### config.mk
export PLATFORM = asap7
export DESIGN_NAME = uart_tx_frame
export DESIGN_NICKNAME = d
export VERILOG_FILES = /design/src/rtl/uart_tx_frame.sv
export SDC_FILE = /design/constraint.sdc
export NUM_CORES = 1
export LEC_CHECK = 0
export BUFFER_PORTS_ARGS = -buffer_cell BUFx2_ASAP7_75t_R
export CAP_MARGIN = 20
export CORE_MARGIN = 1.5
export CORE_UTILIZATION = 30
export CORNER = TC
export CTS_BUF_LIST = BUFx4_ASAP7_75t_R BUFx8_ASAP7_75t_R
export CTS_CLUSTER_DIAMETER = 5
export CTS_CLUSTER_SIZE = 40
export DETAILED_ROUTE_END_ITERATION = 10
export PLACE_DENSITY = 0.55
export SLEW_MARGIN = 5
export SYNTH_ARGS = -nofsm -noshare
export SYNTH_HDL_FRONTEND = slang
export SYNTH_SLANG_ARGS = --single-unit
### constraint.sdc
# times in ps, capacitances in fF
create_clock -name clk_i -period 255 [get_ports clk_i]
set_input_delay 63.75 -clock clk_i [delete_from_list [all_inputs] [get_ports clk_i]]
set_output_delay 63.75 -clock clk_i [all_outputs]
set_load 5 [all_outputs]
### src/rtl/uart_tx_frame.sv
`default_nettype none
// ============================================================================
// Module   : uart_tx_frame
// Purpose  : Byte-serial UART transmitter. Accepts one byte per valid/ready
//            handshake and sends start + 8 data bits (LSB first) + optional
//            parity + stop, each bit held for CDIV clocks.
// Ports    : clk_i       - system clock, rising edge
//            rst_i       - asynchronous active-high reset
//            in_valid_i  - upstream FIFO has a byte on in_data_i
//            in_data_i   - byte to send, sampled only on a handshake
//            in_ready_o  - transmitter can accept a byte (IDLE only)
//            tx_o        - serial line, idle high, driven from a flop
//            busy_o      - a frame is in progress
// Revision : 1.0 - initial release
// ============================================================================
module uart_tx_frame #(
  parameter int CDIV   = 4,  // clocks per bit, >= 2
  parameter int PARITY = 0   // 0 none, 1 odd, 2 even
) (
  input  logic       clk_i,
  input  logic       rst_i,
  input  logic       in_valid_i,
  input  logic [7:0] in_data_i,
  output logic       in_ready_o,
  output logic       tx_o,
  output logic       busy_o
);

  generate
    if (CDIV < 2) begin : g_bad_cdiv
      $error("uart_tx_frame: CDIV must be >= 2");
    end
    if (PARITY < 0 || PARITY > 2) begin : g_bad_parity
      $error("uart_tx_frame: PARITY must be 0, 1 or 2");
    end
  endgenerate

  // Guard keeps the timer at least one bit wide while the error above fires.
  localparam int            TW       = (CDIV < 2) ? 1 : $clog2(CDIV);
  localparam logic [TW-1:0] BIT_LAST = TW'(CDIV - 1);

  localparam logic [2:0] S_IDLE  = 3'd0;
  localparam logic [2:0] S_START = 3'd1;
  localparam logic [2:0] S_DATA  = 3'd2;
  localparam logic [2:0] S_PAR   = 3'd3;
  localparam logic [2:0] S_STOP  = 3'd4;

  logic [2:0]    state_q,  state_d;
  logic [TW-1:0] timer_q,  timer_d;
  logic [2:0]    bitcnt_q, bitcnt_d;
  logic [7:0]    shreg_q,  shreg_d;
  logic          par_q,    par_d;
  logic          tx_q,     tx_d;

  logic hs;
  logic bit_end;

  assign hs      = in_valid_i & in_ready_o;
  assign bit_end = (timer_q == '0);

  // State register (also holds the datapath registers and the tx flop)
  always_ff @(posedge clk_i or posedge rst_i) begin
    if (rst_i) begin
      state_q  <= S_IDLE;
      timer_q  <= '0;
      bitcnt_q <= '0;
      shreg_q  <= '0;
      par_q    <= 1'b0;
      tx_q     <= 1'b1;
    end else begin
      state_q  <= state_d;
      timer_q  <= timer_d;
      bitcnt_q <= bitcnt_d;
      shreg_q  <= shreg_d;
      par_q    <= par_d;
      tx_q     <= tx_d;
    end
  end

  // Next-state logic
  always_comb begin
    state_d  = state_q;
    timer_d  = timer_q;
    bitcnt_d = bitcnt_q;
    shreg_d  = shreg_q;
    par_d    = par_q;

    if (state_q != S_IDLE && !bit_end) begin
      timer_d = timer_q - TW'(1);
    end

    case (state_q)
      S_IDLE: begin
        if (hs) begin
          state_d  = S_START;
          timer_d  = BIT_LAST;
          bitcnt_d = 3'd0;
          shreg_d  = in_data_i;
          // Parity taken from the byte as latched, before any shifting.
          par_d    = (PARITY == 1) ? ~^in_data_i : ^in_data_i;
        end
      end
      S_START: begin
        if (bit_end) begin
          state_d = S_DATA;
          timer_d = BIT_LAST;
        end
      end
      S_DATA: begin
        if (bit_end) begin
          timer_d = BIT_LAST;
          if (bitcnt_q == 3'd7) begin
            state_d  = (PARITY != 0) ? S_PAR : S_STOP;
            bitcnt_d = 3'd0;
          end else begin
            bitcnt_d = bitcnt_q + 3'd1;
            shreg_d  = {1'b0, shreg_q[7:1]};
          end
        end
      end
      S_PAR: begin
        if (bit_end) begin
          state_d = S_STOP;
          timer_d = BIT_LAST;
        end
      end
      S_STOP: begin
        if (bit_end) begin
          state_d = S_IDLE;
        end
      end
      default: begin
        state_d = S_IDLE;
        timer_d = '0;
      end
    endcase
  end

  // Output logic. tx is decoded from the next state so the registered line
  // changes on the same edge as the state it represents.
  always_comb begin
    tx_d = 1'b1;
    case (state_d)
      S_IDLE:  tx_d = 1'b1;
      S_START: tx_d = 1'b0;
      S_DATA:  tx_d = shreg_d[0];
      S_PAR:   tx_d = par_q;
      S_STOP:  tx_d = 1'b1;
      default: tx_d = 1'b1;
    endcase
  end

  assign in_ready_o = (state_q == S_IDLE);
  assign busy_o     = (state_q != S_IDLE);
  assign tx_o       = tx_q;

endmodule
`default_nettype wire

---- After elaboration in Yosys (flattened, before gate mapping) ----
Index checks and enable logic that the tools add are counted.
word-level totals
  register bits after elaboration ......... 18
  latch bits .............................. 0
  RAM bits ................................ 0
  ROM bits ................................ 0
  input port bits ......................... 11
  output and inout port bits .............. 3
  word-level logic and storage cells ...... 52
  memories ................................ 0
operators by class
  add/subtract/negate cells ............... 2
  $mul .................................... 0
  div/mod/pow operators ................... 0
  order comparisons ....................... 0
  eq/ne operators ......................... 11
  shift-type cells ........................ 0
  muxes and demuxes ....................... 20
  bitwise operators ....................... 1
  reductions and logical operators ........ 11
operator list
  operator                                               count
  two-way mux 3 bit                                      9
  two-way mux 8 bit                                      3
  case mux 8 bit (2 select lines)                        1
  case mux 3 bit (5 select lines)                        1
  equality test 3 x 2 -> 1 bit, second input constant    4
  XOR reduction 8 bit                                    1
  equality test 3 x 1 -> 1 bit, second input constant    2
  equality test 3 bit, second input constant             2
  two-way mux 2 bit                                      3
  case mux 2 bit (3 select lines)                        1
  case mux 3 bit (2 select lines)                        1
  inequality test 2 bit, second input constant           2
  AND reduction 4 bit                                    1
  adder 3 x 1 -> 3 bit, second input constant            1
  logical NOT 3 bit                                      1
  case mux 1 bit (3 select lines)                        1
  AND reduction 3 bit                                    1
  nonzero test 3 bit                                     1
  OR reduction 3 bit                                     1
  logical NOT 2 bit                                      1
  inequality test 2 x 1 -> 1 bit, second input constant  1
  AND reduction 2 bit                                    1
  nonzero test 2 bit                                     1
  subtractor 2 x 1 -> 2 bit, second input constant       1
  3 further kinds                                        3

---- Logic depth before layout (Yosys ltp) ----
Gate-level depths: netlist of the first run.
  depth after elaboration ................. 6
  depth in mapped cells ................... 6
  gate-level depth less buffers ........... 4

---- Worst setup path before layout of the first run ----
OpenSTA, ideal clock, no wires.
  path type ............................... reg2reg
  from .................................... register bitcnt_q[0]
  to ...................................... register tx_q (netlist: tx_o)
  setup time .............................. 23.3 ps
  arrival time ............................ 208.7 ps
  data required time ...................... 231.7 ps
  setup slack ............................. 23.0 ps
  cell stages (with the launch flop) ...... 6
  buffers on the path ..................... 1
  clock period less this slack ............ 232.0 ps
  cell sequence ........................... DFFASRHQNx1 BUFx6f OR3x2 AO31x2 OA221x2 OAI21x1
between the ends
  cells in the longest elaborated chain, start to end .. 6
  elaborated cells between the ends (all ways) .. 11
  those cells by class .................... eq/ne: 4; mux: 7
RTL lines
  what                                                                          line  RTL
  start, declared                                                               50    logic [2:0] bitcnt_q, bitcnt_d;
  start signal, assigned                                                        73    bitcnt_q <= bitcnt_d;
  equality test 3 bit (*)                                                       112   if (bitcnt_q == 3'd7) begin
  two-way mux 3 bit                                                             112
  two-way mux 3 bit                                                             110   if (bit_end) begin
  case mux 3 bit (5 select lines)                                               92    case (state_q)
  equality test 3 x 2 -> 1 bit or equality test 3 x 1 -> 1 bit (tied branches)  143   case (state_d)
  case mux 1 bit (3 select lines) (*)                                           143
  named net tx_d                                                                53    logic tx_q, tx_d;
  end signal, assigned                                                          76    tx_q <= tx_d;
  end, declared                                                                 53
The timed path passes the listed nets; every way through them passes the cells marked *. The select of a mux whose other input is x is not followed.
A chain may end at the register's enable or synchronous reset.

---- Worst setup path after layout of the first run ----
  from .................................... register state_q[1]
  to ...................................... output busy_o
between the ends
  cells in the longest elaborated chain, start to end .. 1
RTL lines
  what                    line  RTL
  start, declared         48    logic [2:0] state_q, state_d;
  start signal, assigned  71    state_q <= state_d;
  nonzero test 3 bit      154   assign busy_o = (state_q != S_IDLE);
  end, declared           26    output logic busy_o
No other way between the ends.

==> flow_summary.json, run 1 <==
{
  "status": "finished clean",
  "clk_path_buf_depth": 2,
  "crit_chain": "AND3x4, INVx2, BUFx6f",
  "grtUsageTotal_pct": 3.59,
  "die_x_um": 10.3,
  "diodes": 0,
  "dr_total_vias": 1125,
  "ys_warn_count": 1,
  "h-tree-depth": 1,
  "routed-wl-m4_um": 23,
  "numCtsBuffers": 3,
  "drt-initial-drc-count": 41,
  "slew_violations": 0,
  "grt_setup_unrepaired": "no",
  "clk_pin_slew_ps": 20,
  "ir_worst_vdd_uv": 4160,
  "synthArstFlopShare_pct": 100,
  "synth_top_cell_by_area": "DFFASRHQNx1",
  "nets": 160,
  "drc": 0,
  "drive_gt1_share_pct": 33.3,
  "hold_ws_ps": 23.2,
  "cp-end-kind": "output pin",
  "start_util_pct": 31.5,
  "clock_sinks": 18,
  "port_buffers": 13,
  "clkLatencyLatePin_ps": 51,
  "coreArea_sq_um": 51.2,
  "syn_avg_cell_area_sq_um": 0.146,
  "rows": 26,
  "slowest_stage": "DFFASRHQNx1",
  "avgRoutedWirePerCell_um": 1.55,
  "path_delay_family": "flip-flops",
  "slew_headroom_pct": 77.6,
  "routed_wirelength_um": 308,
  "period_share_pct": 97.8,
  "setup_viol": 0,
  "hold_path.class": "in -> async",
  "dp_hpwl_um": 234,
  "root_buffer": "BUFx4",
  "die_h_um": 10.3,
  "drv_cap": 0,
  "io_pins": 14,
  "gp_congestion": 0.497,
  "viasPerCell": 5.65,
  "crit_type": "reg -> out",
  "cp_num_buf_inv": 2,
  "fin_ws_ps": 5.58,
  "synth_area_sq_um": 16.1,
  "cellLeakagePower_nw": 12.4,
  "wl_m3_um": 145,
  "fmax_mhz": 4010,
  "grt_pass1_wl_um": 499,
  "cp.required_ps": 191,
  "drtPass1Iterations": 2,
  "worst-endpoint-arrival_ps": 186,
  "ys_types": 31,
  "p_per_area_nw_per_um2": 24100,
  "start_kind": "flip-flop",
  "wl_m2_um": 127,
  "syn_inst": 110,
  "clock-skew-final_ps": 2.87,
  "tightest_slew_ps": 71.7,
  "tritoncts": "done",
  "area_growth_syn_to_layout_pct": 25.2,
  "crit_fanout": 4,
  "fin_crit_ps": 249,
  "synthFlopType": "DFFASRHQNx1",
  "synthTopCellsByArea": "DFFASRHQNx1, XNOR2x2, AO221x1, INVx1, NOR2x1",
  "dieArea_sq_um": 107,
  "grt_max_degree": 12,
  "synth_top_area_share_pct": 42.4,
  "ys_seq_area_share_pct": 42.4,
  "synth.most_common_cell": "DFFASRHQNx1",
  "ant_nets": 0,
  "hold_viol_final": 0,
  "overflow": 0,
  "slowest_delay_ps": 67,
  "netlist_top_cells_count": "DFFASRHQNx1, INVx1, NOR2x1",
  "first_global_vias": 1044,
  "pre_cts_slack_ps": 13.6,
  "ys_seq_elements": 18
}
cells in the final DEF, fill, tap and decap left out, drive strengths merged, types with 2 or more instances in the layout:
cell,Yosys,routed
AO32,2,2
DFFASRHQN,18,18
AND4,2,2
AND3,6,6
BUF,6,26
OR3,2,2
OAI21,4,4
OA21,3,3
AO221,6,6
NAND2,6,6
AND2,4,4
AOI21,3,3
XNOR2,6,6
OA211,2,2
INV,17,17
TIEHI,1,18
AOI211,2,2
NOR2,7,7
AO21,4,4
repair_timing:
item,CTS,global route
gates resized for setup,6,1
pin swaps,0,0
setup endpoints to repair,2,2
hold buffers,0,0
setup buffers,4,0
where the power goes:
part | leakage (nW) | switching, W | internal, W
Sequential | 3.02 | 0.0000279 | 0.000134
Combinational | 9.04 | 0.000144 | 0.000134
Clock | 0.358 | 0.0000241 | 0.0000214
cell families (layout without fill, tap and decap cells):
kind of cell	Yosys count	after routing	synth area share, %
AND/OR/NAND/NOR	31	31	17.8
AO/OA/AOI/OAI	29	29	23.3
buffers and inverters	23	43	8.42
flip-flops	18	18	42.4
XOR/XNOR	7	7	6.97
adder cells (fa/ha/maj)	1	1	0.814
other	1	18	0.271
layer usage:
layer  vias to the layer above  part of all wire (%)  track usage, %
M2                         627                    41            8.06
M4                           7                   7.5            1.67
M7                           -                     0               0
M1                         434                     -               -
M6                           0                     0               0
M5                           0                   3.6            1.12
M3                          57                    47            6.62
registers in the layout, summed over array words and instances, names as in the netlist:
register	cells
bitcnt_q	3
shreg_q	8
timer_q	2
tx_o	1
state_q	3
par_q	1
metrics by stage:
stage	total power [W]	cells	util (%)	setup TNS (ps)	area (sq um)
floorplan	0.000388	127	-	0	16.9
global placement	0.000418	193	37.9	0	19.4
detailed placement	0.000420	193	37.9	0	19.4
CTS	0.000488	200	39.7	-0.481	20.3
global route	0.000504	199	39.4	0	20.2
finish	0.000485	199	39.4	0	20.2
final timing paths:
path	startpoint	cells after the start	slack, ps	to
min in group clk_i	in_data_i[4]	2	37	shreg_q[4]$_DFFE_PP0P_
worst max register to register	state_q[0]$_DFF_PP0_	5	16	shreg_q[5]$_DFFE_PP0P_
worst min-delay path	rst_i	2	23	shreg_q[0]$_DFF_PP0_
worst min register to register	shreg_q[0]$_DFF_PP0_	2	70	shreg_q[0]$_DFF_PP0_
max in group asynchronous	rst_i	3	167	bitcnt_q[1]$_DFFE_PP0P_
worst max-delay path	state_q[1]$_DFF_PP0_	3	6	busy_o
final cells by class:
cell class / instances / area (sq um)
tie cells: 18 / 0.787
fillers: 268 / 31.0
inverters: 17 / 0.758
well taps: 52 / 1.52
flip-flops and latches: 18 / 6.82
repair buffers: 23 / 1.97
clock buffers: 3 / 0.306
multi-input cells: 68 / 8.00
No activity file was read; power rests on OpenSTA's default activity.
==> inputs of run 2 (changes only) <==
Settings changed: BUFFER_PORTS_ARGS -buffer_cell BUFx2_ASAP7_75t_R to default, DONT_BUFFER_PORTS from default to 1, PLACE_DENSITY 0.55 to 0.53.
==> flow_summary.json, run 2 (synthesis results as in run 1) <==
{
  "cp.required_ps": 191,
  "clock-skew-final_ps": 2.64,
  "die_h_um": 10.3,
  "ir_worst_vdd_uv": 3760,
  "hold_path.class": "in -> async",
  "ctsHoldBuffers": 0,
  "dpl_cell_area_sq_um": 18.6,
  "dieArea_sq_um": 107,
  "period_share_pct": 97.6,
  "p_per_area_nw_per_um2": 25300,
  "clkLatencyLatePin_ps": 51,
  "avgRoutedWirePerCell_um": 1.53,
  "worst-endpoint-arrival_ps": 185,
  "grtUsageTotal_pct": 3.49,
  "drt-initial-drc-count": 20,
  "viasPerCell": 5.64,
  "root_buffer": "BUFx4",
  "crit_type": "reg -> out",
  "hold_viol_final": 0,
  "power_frac_seq_pct": 32.6,
  "setup_viol": 0,
  "cp-end-kind": "output pin",
  "ff_latch_area_sq_um": 6.82,
  "port_buffers": 0,
  "clock_sinks": 18,
  "clk_pin_slew_ps": 20,
  "grt_util_m3_pct": 6.20,
  "dp_cells": 182,
  "dr_total_vias": 1072,
  "grtUsagem4_pct": 1.30,
  "routed_wirelength_um": 290,
  "gp_congestion": 0.488,
  "drtPass1Iterations": 2,
  "area_growth_syn_to_layout_pct": 21.4,
  "clock_power_share_pct": 12.1,
  "clk_path_buf_depth": 2,
  "grt_max_degree": 12,
  "tritoncts": "done",
  "numCtsBuffers": 3,
  "fmax_mhz": 4020,
  "top_usage_layer": "M2",
  "tightest_slew_ps": 71.7,
  "slew_headroom_pct": 77.6,
  "diodes": 0,
  "start_util_pct": 31.5,
  "fin_area_sq_um": 19.6,
  "switching_share_pct": 39.0,
  "use_m2_pct": 8.03,
  "drc": 0,
  "io_pins": 14,
  "slew_violations": 0,
  "die_x_um": 10.3,
  "start_kind": "flip-flop",
  "final_cells": 190,
  "drive_gt1_share_pct": 28.3,
  "p_sw_w": 0.000192,
  "combPwrFrac_pct": 55.3,
  "rows": 26,
  "multi_input_area_sq_um": 8.00,
  "hold_ws_ps": 6.15,
  "ant_nets": 0,
  "top_regs": "shreg_q: 8 flops, bitcnt_q: 3 flops, state_q: 3 flops",
  "drv_cap": 0,
  "fin_crit_ps": 249,
  "layout_common_cells": "DFFASRHQNx1, TIEHIx1, INVx1, BUFx3, NOR2x1",
  "tns_ps": 0,
  "crit_fanout": 3,
  "grt_pass1_wl_um": 481,
  "grt_setup_unrepaired": "no",
  "p_int_w": 0.000301,
  "dp_hpwl_um": 221,
  "top_register": "shreg_q",
  "largest_reg_flops": 8,
  "coreArea_sq_um": 51.2,
  "status": "finished clean",
  "h-tree-depth": 1,
  "cellLeakagePower_nw": 11.9,
  "first_global_vias": 988,
  "nets": 150,
  "fill_cells": 253,
  "overflow": 0
}
## run 2: cell count changes in the layout (fill, tap and decap cells not counted), sizes merged
cell | before | now
BUF | 26 | 17
## run 2: metal layers
| layer | vias up | share of wire [%] | routed length [um] |
|---|---|---|---|
| M1 | 415 | - | - |
| M2 | 598 | 45 | 130 |
| M3 | 50 | 43 | 125 |
| M4 | 9 | 7.2 | 21 |
| M5 | 0 | 4.8 | 14 |
| M6 | 0 | 0 | 0 |
| M7 | - | 0 | 0 |
## run 2: layout make-up
type                            instances  area share (%)
Multi-Input combinational cell         68            40.9
Clock buffer                            4            2.46
Inverter                               17            3.80
Sequential cell                        18            34.9
Tap cell                               52            7.76
Tie cell                               18            4.03
Timing Repair Buffer                   13            6.11
## run 2: worst paths after layout
kind,startpoint,cells after the start,slack [ps],end
max,state_q[0]$_DFF_PP0_,3,6,busy_o
min,rst_i,1,6,shreg_q[0]$_DFF_PP0_
max reg2reg,state_q[2]$_DFF_PP0_,5,23,tx_o$_DFF_PP1_
min reg2reg,shreg_q[0]$_DFF_PP0_,2,70,shreg_q[0]$_DFF_PP0_
max in group asynchronous,rst_i,2,187,bitcnt_q[2]$_DFFE_PP0P_
min in group clk_i,in_data_i[5],1,17,shreg_q[5]$_DFFE_PP0P_
## run 2: critical path, stage by stage (launching register included)
cell and delay, ps:
DFFASRHQNx1 66, AND3x4 36, INVx1 9, BUFx3 22
## run 2: metrics by stage
stage          utilization, %  power [W]  setup slack (ps)
6_report                 38.2   0.000494              6.03
5_1_grt                  38.2   0.000515             0.535
4_1_cts                  37.8   0.000489              3.80
3_5_place_dp             36.4   0.000419              23.9
3_3_place_gp             36.4   0.000417              24.8
2_1_floorplan               -   0.000388              23.0
## run 2: timing repair
action / in CTS / in global routing
cloned: 0 / 0
setup buffers: 3 / 1
endpoints found under the setup margin: 2 / 1
gates resized for setup: 1 / 1
pin swaps: 0 / 1
## run 2: power by group through the flow
stage / logic, W / registers (W) / clock network (W)
after floorplan: 0.000228 / 0.000160 / 0
after global placement: 0.000250 / 0.000167 / 0
after detailed placement: 0.000251 / 0.000168 / 0
after CTS: 0.000267 / 0.000160 / 0.0000620
after global routing: 0.000287 / 0.000163 / 0.0000642
final: 0.000273 / 0.000161 / 0.0000600
==> inputs of run 3 (changes only) <==
Settings changed: ABC_CLOCK_PERIOD_IN_PS from default to 255, CORE_UTILIZATION 30 to 45, PLACE_DENSITY 0.53 to 0.69.
==> flow_summary.json, run 3 (synthesis results as in run 1) <==
{
  "clk_pin_slew_ps": 22,
  "slew_violations": 0,
  "crit_fanout": 4,
  "dpl_cell_area_sq_um": 18.3,
  "crit_type": "reg -> out",
  "ant_nets": 0,
  "tightest_slew_ps": 79.7,
  "ctsHoldBuffers": 0,
  "clk_path_buf_depth": 2,
  "nets": 149,
  "gp_congestion": 0.501,
  "routed_wirelength_um": 290,
  "wl_m3_um": 147,
  "cp.required_ps": 191,
  "cp-end-kind": "output pin",
  "tritoncts": "done",
  "slowest_stage": "DFFASRHQNx1",
  "drtPass1Iterations": 2,
  "fin_ws_ps": 3.72,
  "root_buffer": "BUFx4",
  "port_buffers": 0,
  "routed-wl-m4_um": 24,
  "grt_max_degree": 11,
  "fin_crit_ps": 251,
  "area_growth_syn_to_layout_pct": 18.4,
  "clock-skew-final_ps": 3.13,
  "wl_m2_um": 105,
  "dieArea_sq_um": 80.7,
  "start_kind": "flip-flop",
  "top_layer_used": "M5",
  "rows": 21,
  "fill_cells": 167,
  "drive_gt1_share_pct": 27.7,
  "numCtsBuffers": 3,
  "clkLatencyLatePin_ps": 52,
  "multi_input_area_sq_um": 7.90,
  "top_register": "shreg_q",
  "layout_common_cells": "DFFASRHQNx1, TIEHIx1, INVx1, BUFx3, NOR2x1",
  "drv_cap": 0,
  "p_total_w": 0.000487,
  "diodes": 0,
  "slowest_delay_ps": 63,
  "drc": 0,
  "slew_headroom_pct": 75.1,
  "r2r_setup_slack_ps": 22,
  "fmax_mhz": 3980,
  "avgRoutedWirePerCell_um": 1.62,
  "coreArea_sq_um": 33.7,
  "first_global_vias": 1064,
  "hold_viol_final": 0,
  "viasPerCell": 6.01,
  "status": "finished clean",
  "hold_path.class": "in -> async",
  "top_regs": "shreg_q: 8 flops, bitcnt_q: 3 flops, state_q: 3 flops",
  "setup_viol": 0,
  "start_util_pct": 47.8,
  "dp_hpwl_um": 225,
  "worst-endpoint-arrival_ps": 188,
  "ir_worst_vdd_uv": 5380,
  "pre_cts_slack_ps": 19.9,
  "regToRegStartpoint": "timer_q[0]$_DFF_PP0_",
  "rr_worst_depth": 4,
  "die_h_um": 8.98,
  "p_per_area_nw_per_um2": 25600,
  "io_pins": 14,
  "clock_sinks": 18,
  "period_share_pct": 98.5,
  "hold_ws_ps": 7.58,
  "die_x_um": 8.98,
  "dr_total_vias": 1076,
  "drt-initial-drc-count": 30,
  "grtUsageTotal_pct": 4.73,
  "grt_pass1_wl_um": 479,
  "overflow": 0,
  "cellLeakagePower_nw": 11.7,
  "ff_latch_area_sq_um": 6.82,
  "rr_endpoint": "bitcnt_q[1]$_DFFE_PP0P_",
  "fin_area_sq_um": 19.1,
  "crit_chain": "AND3x2, INVx1, BUFx3",
  "largest_reg_flops": 8,
  "h-tree-depth": 1
}
-- run 3: cell count changes in the layout (fill, tap and decap cells not counted) --
cell / delta
AND3x4: -1
BUFx3: -1
AND3x2: +1
-- run 3: how the worst max path moves through the flow --
| stage | slack, ps | endpoint | depth (start not counted) | startpoint |
|---|---|---|---|---|
| after global routing | -1 | busy_o | 3 | state_q[1]$_DFF_PP0_ |
| after global placement | 23 | tx_o$_DFF_PP1_ | 4 | state_q[2]$_DFF_PP0_ |
| after CTS | 1 | busy_o | 3 | state_q[1]$_DFF_PP0_ |
| after floorplan | 23 | tx_o$_DFF_PP1_ | 5 | bitcnt_q[0]$_DFFE_PP0P_ |
| after detailed placement | 20 | tx_o$_DFF_PP1_ | 4 | state_q[2]$_DFF_PP0_ |
| final | 4 | busy_o | 3 | state_q[1]$_DFF_PP0_ |
-- run 3: layout make-up --
| type | instances | area share (%) |
|---|---|---|
| flip-flops and latches | 18 | 35.8 |
| multi-input cells | 68 | 41.4 |
| repair buffers | 12 | 5.81 |
| tie cells | 18 | 4.13 |
| inverters | 17 | 3.90 |
| clock buffers | 4 | 2.52 |
| well taps | 42 | 6.42 |
-- run 3: report_power, final --
group / internal [W] / total (W) / switching, W
combinational: 0.000127 / 0.000265 / 0.000139
clock: 0.0000344 / 0.0000609 / 0.0000265
sequential: 0.000134 / 0.000161 / 0.0000271
total: 0.000295 / 0.000487 / 0.000192
-- run 3: timing repair --
item | in CTS | in global routing
endpoints found under the hold margin | 0 | 0
setup buffers | 3 | 0
resized for setup | 0 | 1
setup endpoints to repair | 2 | 1
-- run 3: per-layer routing --
metal  GRT usage [%]  vias up
M1                 -      413
M2              9.78      603
M3              9.67       52
M4              1.46        8
M5              2.11        0
M6                 0        0
M7                 0        -
-- run 3: through the flow --
step | TNS [ps] | cells | utilization, %
after floorplan | 0 | 127 | -
after global placement | 0 | 172 | 54.4
after detailed placement | 0 | 172 | 54.4
after CTS | 0 | 179 | 56.6
after global routing | -1.37 | 179 | 56.6
final | 0 | 179 | 56.6
-- run 3: critical path, delay by kind of cell, from the launching register on --
kind	cells	cell delay [ps]
buffers and inverters	2	35
and+or+nand+nor	1	38
DFF	1	63
